--- config.mk ---
export PLATFORM = asap7
export DESIGN_NAME = servo_move_sequencer
export DESIGN_NICKNAME = d
export VERILOG_FILES = /design/src/rtl/servo_pkg.sv /design/src/rtl/servo_move_fifo.sv /design/src/rtl/servo_move_sequencer.sv
export SDC_FILE = /design/constraint.sdc
export NUM_CORES = 1
export LEC_CHECK = 0
export BUFFER_PORTS_ARGS = -buffer_cell BUFx2_ASAP7_75t_R
export CELL_PAD_IN_SITES_DETAIL_PLACEMENT = 0
export CELL_PAD_IN_SITES_GLOBAL_PLACEMENT = 2
export CORE_ASPECT_RATIO = 1.25
export CORE_UTILIZATION = 44
export CORNER = TC
export DETAILED_ROUTE_END_ITERATION = 7
export PLACE_DENSITY_LB_ADDON = 0.1
export SLEW_MARGIN = 20
export SYNTH_ARGS = -nofsm -noshare
export SYNTH_HDL_FRONTEND = slang
export SYNTH_HIERARCHICAL = 1
export SYNTH_MINIMUM_KEEP_SIZE = 0
export SYNTH_SLANG_ARGS = --single-unit
export TNS_END_PERCENT = 50
--- constraint.sdc ---
# times in ps, capacitances in fF
create_clock -name PCLK -period 1370 [get_ports PCLK]
set_clock_uncertainty 15 [all_clocks]
set_input_delay 68.5 -clock PCLK [delete_from_list [all_inputs] [get_ports PCLK]]
set_output_delay 68.5 -clock PCLK [all_outputs]
set_load 2 [all_outputs]
--- src/rtl/servo_pkg.sv ---
// Shared definitions for the servo move sequencer.
// Contents: direction encodings, default PWM period, move-record layout
// ({dir[1:0], periods[COUNT_W-1:0]}, direction in the MSBs), FSM state type.
package servo_pkg;

    localparam int unsigned DIR_W              = 2;
    localparam int unsigned DEFAULT_PWM_PERIOD = 2000000;

    localparam logic [DIR_W-1:0] DIR_NEUTRAL = 2'b00;
    localparam logic [DIR_W-1:0] DIR_FWD     = 2'b01;
    localparam logic [DIR_W-1:0] DIR_REV     = 2'b10;

    typedef enum logic {
        ST_IDLE = 1'b0,
        ST_RUN  = 1'b1
    } state_e;

    // The unused code 11 behaves as neutral.
    function automatic logic [DIR_W-1:0] norm_dir(input logic [DIR_W-1:0] dir);
        return (dir == 2'b11) ? DIR_NEUTRAL : dir;
    endfunction

endpackage

--- src/rtl/servo_move_fifo.sv ---
// Synchronous move queue with push, pop, flush and occupancy status.
// Ports:
//   clk, rst     - clock, synchronous active-high reset
//   push, din    - enqueue din; accepted when not full, or when popping at the same time
//   pop          - dequeue the head entry (ignored when empty)
//   flush        - drop every queued entry
//   head         - current head entry (valid while not empty)
//   level        - number of queued entries
//   full, empty  - occupancy status
module servo_move_fifo #(
    parameter int unsigned DEPTH = 8,
    parameter int unsigned WIDTH = 18
) (
    input  logic                     clk,
    input  logic                     rst,
    input  logic                     push,
    input  logic                     pop,
    input  logic                     flush,
    input  logic [WIDTH-1:0]         din,
    output logic [WIDTH-1:0]         head,
    output logic [$clog2(DEPTH):0]   level,
    output logic                     full,
    output logic                     empty
);

    localparam int unsigned PTR_W = $clog2(DEPTH);
    localparam int unsigned LVL_W = PTR_W + 1;

    logic [WIDTH-1:0] mem [DEPTH];
    logic [PTR_W-1:0] wr_ptr;
    logic [PTR_W-1:0] rd_ptr;
    logic             do_push;
    logic             do_pop;

    assign full    = (level == LVL_W'(DEPTH));
    assign empty   = (level == '0);
    assign do_pop  = pop && !empty;
    assign do_push = push && (!full || do_pop);
    assign head    = mem[rd_ptr];

    // Pointer and occupancy bookkeeping; pointers wrap naturally (DEPTH is a power of 2).
    always_ff @(posedge clk) begin
        if (rst || flush) begin
            wr_ptr <= '0;
            rd_ptr <= '0;
            level  <= '0;
        end else begin
            if (do_push) wr_ptr <= wr_ptr + PTR_W'(1);
            if (do_pop)  rd_ptr <= rd_ptr + PTR_W'(1);
            level <= level + LVL_W'(do_push) - LVL_W'(do_pop);
        end
    end

    // Storage array, no reset needed.
    always_ff @(posedge clk) begin
        if (do_push && !flush && !rst) mem[wr_ptr] <= din;
    end

endmodule

--- src/rtl/servo_move_sequencer.sv ---
// Queues timed servo moves and replays them as one-cycle command strobes
// to a tracking-servo channel, with limit-switch kill handling.
// Ports:
//   PCLK, PRESET              - clock, synchronous active-high reset
//   push, push_dir, push_periods - enqueue a move (direction, duration in PWM periods)
//   abort                     - flush queue and go neutral
//   clear_flags               - clear overflow / limit_hit
//   stop_y                    - async active-low limits: [1] blocks reverse, [0] blocks forward
//   cmd_neutral/forward/reverse - one-cycle command strobes
//   busy                      - a move is running
//   fifo_level/full/empty     - queue status
//   remaining                 - periods left in the current move
//   overflow, limit_hit       - sticky flags
module servo_move_sequencer
    import servo_pkg::*;
#(
    parameter int unsigned PWM_PERIOD = DEFAULT_PWM_PERIOD,
    parameter int unsigned FIFO_DEPTH = 8,
    parameter int unsigned COUNT_W    = 16
) (
    input  logic                        PCLK,
    input  logic                        PRESET,
    input  logic                        push,
    input  logic [1:0]                  push_dir,
    input  logic [COUNT_W-1:0]          push_periods,
    input  logic                        abort,
    input  logic                        clear_flags,
    input  logic [1:0]                  stop_y,
    output logic                        cmd_neutral,
    output logic                        cmd_forward,
    output logic                        cmd_reverse,
    output logic                        busy,
    output logic [$clog2(FIFO_DEPTH):0] fifo_level,
    output logic                        fifo_full,
    output logic                        fifo_empty,
    output logic [COUNT_W-1:0]          remaining,
    output logic                        overflow,
    output logic                        limit_hit
);

    localparam int unsigned TIMER_W = (PWM_PERIOD > 1) ? $clog2(PWM_PERIOD) : 1;
    localparam int unsigned MOVE_W  = DIR_W + COUNT_W;
    localparam logic [TIMER_W-1:0] TIMER_LAST = TIMER_W'(PWM_PERIOD - 1);

    logic [TIMER_W-1:0] timer;
    logic [1:0]         sync_a;
    logic [1:0]         sync_b;
    state_e             state;
    logic [DIR_W-1:0]   cur_dir;

    logic [MOVE_W-1:0]  push_move;
    logic [MOVE_W-1:0]  head_move;
    logic [DIR_W-1:0]   head_dir;
    logic [COUNT_W-1:0] head_periods;

    logic tick;
    logic trip;
    logic flush;
    logic pop;
    logic start;
    logic fifo_push;
    logic overflow_set;

    assign push_move    = {push_dir, push_periods};
    assign head_dir     = norm_dir(head_move[MOVE_W-1 -: DIR_W]);
    assign head_periods = head_move[COUNT_W-1:0];

    assign tick  = (timer == TIMER_LAST);
    // Only the limit on the side the current move is heading towards matters.
    assign trip  = (state == ST_RUN) &&
                   (((cur_dir == DIR_FWD) && !sync_b[0]) ||
                    ((cur_dir == DIR_REV) && !sync_b[1]));
    assign flush = abort || trip;

    // Head is consumed at a tick when idle or when the current move is on its last period.
    assign pop   = tick && !flush && !fifo_empty &&
                   ((state == ST_IDLE) || (remaining == COUNT_W'(1)));
    // Zero-period moves are consumed without starting anything.
    assign start = pop && (head_periods != '0);

    assign fifo_push    = push && !flush;
    assign overflow_set = fifo_push && fifo_full && !pop;

    assign busy = (state == ST_RUN);

    servo_move_fifo #(
        .DEPTH (FIFO_DEPTH),
        .WIDTH (MOVE_W)
    ) u_fifo (
        .clk   (PCLK),
        .rst   (PRESET),
        .push  (fifo_push),
        .pop   (pop),
        .flush (flush),
        .din   (push_move),
        .head  (head_move),
        .level (fifo_level),
        .full  (fifo_full),
        .empty (fifo_empty)
    );

    // Period timer, limit synchroniser, move FSM, strobes and sticky flags.
    always_ff @(posedge PCLK) begin
        if (PRESET) begin
            timer       <= '0;
            sync_a      <= 2'b11;
            sync_b      <= 2'b11;
            state       <= ST_IDLE;
            cur_dir     <= DIR_NEUTRAL;
            remaining   <= '0;
            cmd_neutral <= 1'b0;
            cmd_forward <= 1'b0;
            cmd_reverse <= 1'b0;
            overflow    <= 1'b0;
            limit_hit   <= 1'b0;
        end else begin
            timer  <= tick ? '0 : timer + TIMER_W'(1);
            sync_a <= stop_y;
            sync_b <= sync_a;

            cmd_neutral <= 1'b0;
            cmd_forward <= 1'b0;
            cmd_reverse <= 1'b0;

            if (flush) begin
                cmd_neutral <= 1'b1;
                remaining   <= '0;
                state       <= ST_IDLE;
                cur_dir     <= DIR_NEUTRAL;
            end else if (start) begin
                // New move, possibly back-to-back with the previous one.
                remaining <= head_periods;
                cur_dir   <= head_dir;
                state     <= ST_RUN;
                case (head_dir)
                    DIR_FWD: cmd_forward <= 1'b1;
                    DIR_REV: cmd_reverse <= 1'b1;
                    default: cmd_neutral <= 1'b1;
                endcase
            end else if (tick && (state == ST_RUN)) begin
                if (remaining > COUNT_W'(1)) begin
                    remaining <= remaining - COUNT_W'(1);
                end else begin
                    cmd_neutral <= 1'b1;
                    remaining   <= '0;
                    state       <= ST_IDLE;
                    cur_dir     <= DIR_NEUTRAL;
                end
            end

            // Set wins over clear.
            if (overflow_set)      overflow <= 1'b1;
            else if (clear_flags)  overflow <= 1'b0;

            if (trip && !abort)    limit_hit <= 1'b1;
            else if (clear_flags)  limit_hit <= 1'b0;
        end
    end

endmodule
==> results.json <==
{
  "cts_tree": "done",
  "io_buffers": 52,
  "grt_first_pass_wirelength_um": 5359,
  "pwr-share-comb": 0.097,
  "synthCells": 1228,
  "whs_path_depth": 4,
  "p_seq_frac": 0.529,
  "drv_cap": 0,
  "r2r_end": "remaining[9]$_SDFFE_PP0P_",
  "finalHoldViolations": 0,
  "synth_comb_area_leader": "simple AND/OR/NAND/NOR gates",
  "cts_buffer_depth": 3,
  "path_clk_slew_ps": 15,
  "yosysSeqAreaShare": 0.4005,
  "rsz0062_at_grt": "false",
  "peakVddDrop_v": 0.001119,
  "drt_first_pass_iters": 4,
  "ff_latch_area_um2": 60.13,
  "drcViolationCount": 0,
  "drive_gt1_frac": 0.2833,
  "syn_area_um2": 150.0,
  "cp_slowest_cell": "DFFHQNx3",
  "path_buf_inv": 1,
  "p_per_area_mw_per_mm2": 2266,
  "drtAntennaViolNets": 0,
  "dp_slack_ps": 766.8,
  "cp_slowest_stage_delay_ps": 108,
  "fillers": 1859,
  "slew_viol_final": 0,
  "syn_avg_cell_area_um2": 0.1221,
  "crit_family": "simple AND/OR/NAND/NOR gates",
  "viasPerCell": 7.393,
  "pin_count": 53,
  "grt_overflow": 0,
  "yosys_warnings": 33,
  "arrival_ps": 688,
  "ys_ff_latch": 206,
  "period_minus_slack_ps": 613.2,
  "worstPathMaxFanout": 60,
  "synth.area.top_cells": "DFFHQNx1 (40%), AND3x1 (11%), AO21x1 (7.1%), INVx1 (5.7%), AO21x2 (5.2%)",
  "place_inst": 1355,
  "globalplace.congestion": 0.5346,
  "reg2reg_slack_ps": 757,
  "p_int_mw": 0.2777,
  "min_from": "push_periods[14]",
  "cts_sinks": 206,
  "drt_iter0_markers": 267,
  "multiInputGateArea_um2": 73.42,
  "yosysTopAreaCellShare": 0.4005,
  "leakagePower_nw": 160.3,
  "post-synth-top-count-cell": "DFFHQNx1",
  "synth_compound_area_frac": 0.2279,
  "finalNetCount": 1288,
  "clockRootBuffer": "BUFx4",
  "finalSetupViolations": 0,
  "grt_pass1_vias": 9563,
  "row_count": 76,
  "p_sw_frac": 0.2296,
  "dieArea_um2": 419.2,
  "rr_worst_depth": 11,
  "max_freq_mhz": 1631,
  "crit_chain": "BUFx3 > NAND2x1 > OA211x2 > OR3x1 > OA21x2 > OR4x1 > OR5x1 > OR2x2 > AND5x2 > AO32x1 > AO21x2",
  "synth_xor_area_frac": 0.01176,
  "synthSimpleGateAreaFrac": 0.2484,
  "end_kind": "register",
  "hpwl_um": 2186,
  "initial_core_util": 0.4438,
  "synthAdderAreaFrac": 0.001361,
  "cts_max_level": 1,
  "die_h_um": 22.64,
  "outcome": "finished, final reports clean",
  "worstSetupPathType": "reg -> reg",
  "track_usage": 0.1009,
  "hp-class": "in -> reg",
  "power.switching_mw": 0.08283,
  "worst_pin_slew_ps": 200.7,
  "instances_no_fill": 1430,
  "synth_top_area_cell": "DFFHQNx1",
  "pwr-share-clk": 0.373,
  "whs_endpoint": "u_fifo/mem[1][14]$_DFFE_PP_",
  "wl_per_cell_um": 2.507,
  "required_ps": 1445,
  "diodes": 0,
  "tns_ps": 0,
  "synth_cell_types": 39,
  "grt_max_degree": 79,
  "syn_nets": 1254,
  "vias": 10570,
  "post_cts_resized": 0,
  "syn_to_final_growth_pct": 6.123,
  "synth.top_cells.by_count": "DFFHQNx1 (206), INVx1 (195), AND3x1 (185)",
  "layout_setup_ws_ps": 756.8,
  "slew_headroom": 0.3729,
  "cts_made_buffers": 25,
  "synth_ff_type": "DFFHQNx1",
  "die_w_um": 18.51,
  "wirelength_um": 3585,
  "clock_latency_ps": 97,
  "async_flop_share": 0,
  "coreArea_um2": 338.0,
  "fin_crit_sh": 0.4476,
  "worst_setup_path_start_kind": "register"
}
-- worst reg2reg max path, delay by kind of cell, from the launching register on --
family / cells / stage delay [ps]
AOI/OAI and AO/OA: 4 / 135
DFF: 1 / 108
and+or+nand+nor: 6 / 249
buffers and inverters: 1 / 100
-- cell families (layout without fill, tap and decap cells) --
logic type               after synthesis  after routing
AO/OA/AOI/OAI                        330            330
XOR/XNOR                              11             11
adder cells (fa/ha/maj)                1              1
buffers and inverters                277            327
flip-flops                           206            206
AND/OR/NAND/NOR                      403            403
-- placed cells by master, fill, tap and decap left out, types with 10 or more instances in the layout --
cell type / synthesis / routed
AND4x1: 16 / 16
AO21x2: 76 / 76
DFFHQNx1: 206 / 204
OA21x2: 31 / 31
OR3x1: 32 / 32
INVx1: 195 / 195
BUFx2: 53 / 98
OAI21x1: 10 / 10
AO21x1: 122 / 122
AO32x1: 16 / 16
BUFx8: 0 / 22
NOR2x1: 26 / 26
NAND2x1: 76 / 76
AND2x2: 24 / 24
OR2x2: 12 / 12
OR4x1: 12 / 12
AND3x1: 185 / 185
OA211x2: 57 / 57
-- routing by layer --
layer,global-route usage,wire (um),vias up
M3,0.2166,1826,443
M5,0.01649,54,0
M2,0.2382,1483,5848
M7,0,0,-
M6,0,0,0
M4,0.01554,220,54
M1,-,-,4227
-- how the worst max path moves through the flow --
stage,from,endpoint,cells past startpoint
6_report,register,remaining[9]$_SDFFE_PP0P_,11
5_1_grt,timer[0]$_SDFF_PP0_,u_fifo/mem[1][9]$_DFFE_PP_,7
4_1_cts,register,remaining[2]$_SDFFE_PP0P_,10
3_5_place_dp,register,remaining[9]$_SDFFE_PP0P_,10
3_3_place_gp,register,remaining[5]$_SDFFE_PP0P_,11
2_1_floorplan,register,remaining[2]$_SDFFE_PP0P_,13
-- sequential cells by signal, indices dropped and copies added (netlist names), named ones only --
signal / flops
sync_b: 2
u_fifo/wr_ptr: 3
busy: 1
u_fifo/mem: 144
cmd_reverse: 1
limit_hit: 1
sync_a: 2
u_fifo/level: 4
cur_dir: 2
remaining: 16
u_fifo/rd_ptr: 3
timer: 21
cmd_forward: 1
cmd_neutral: 1
overflow: 1
-- area by class of cell --
| type | instances | share of cell area |
|---|---|---|
| clock buffers | 43 | 0.03490 |
| inverters | 195 | 0.05358 |
| multi-input cells | 745 | 0.4613 |
| flip-flops and latches | 206 | 0.3777 |
| well taps | 152 | 0.02784 |
| repair buffers | 89 | 0.04470 |
-- power groups by stage --
stage / Combinational [mW] / Sequential (mW) / Clock (mW)
2_1_floorplan: 0.0269 / 0.196 / 0
3_3_place_gp: 0.0336 / 0.197 / 0
3_5_place_dp: 0.0336 / 0.197 / 0
4_1_cts: 0.0349 / 0.191 / 0.136
5_1_grt: 0.0368 / 0.191 / 0.143
6_report: 0.0350 / 0.191 / 0.135
-- through the flow --
step / power (mW) / util / hold WS [ps] / instance area [um2]
finish: 0.3607 / 0.4710 / 17.79 / 159.2
floorplan: 0.2231 / - / 30.68 / 150.0
CTS: 0.3619 / 0.4680 / 0.3037 / 158.2
global route: 0.3705 / 0.4710 / 9.724 / 159.2
global placement: 0.2303 / 0.4462 / 31.03 / 150.8
detailed placement: 0.2303 / 0.4462 / 30.91 / 150.8
-- timing repair --
action | in CTS | in global routing
hold endpoints to repair | 72 | 22
hold buffers | 25 | 5
setup buffers | 0 | 0
(Power assumes the default switching activity.)
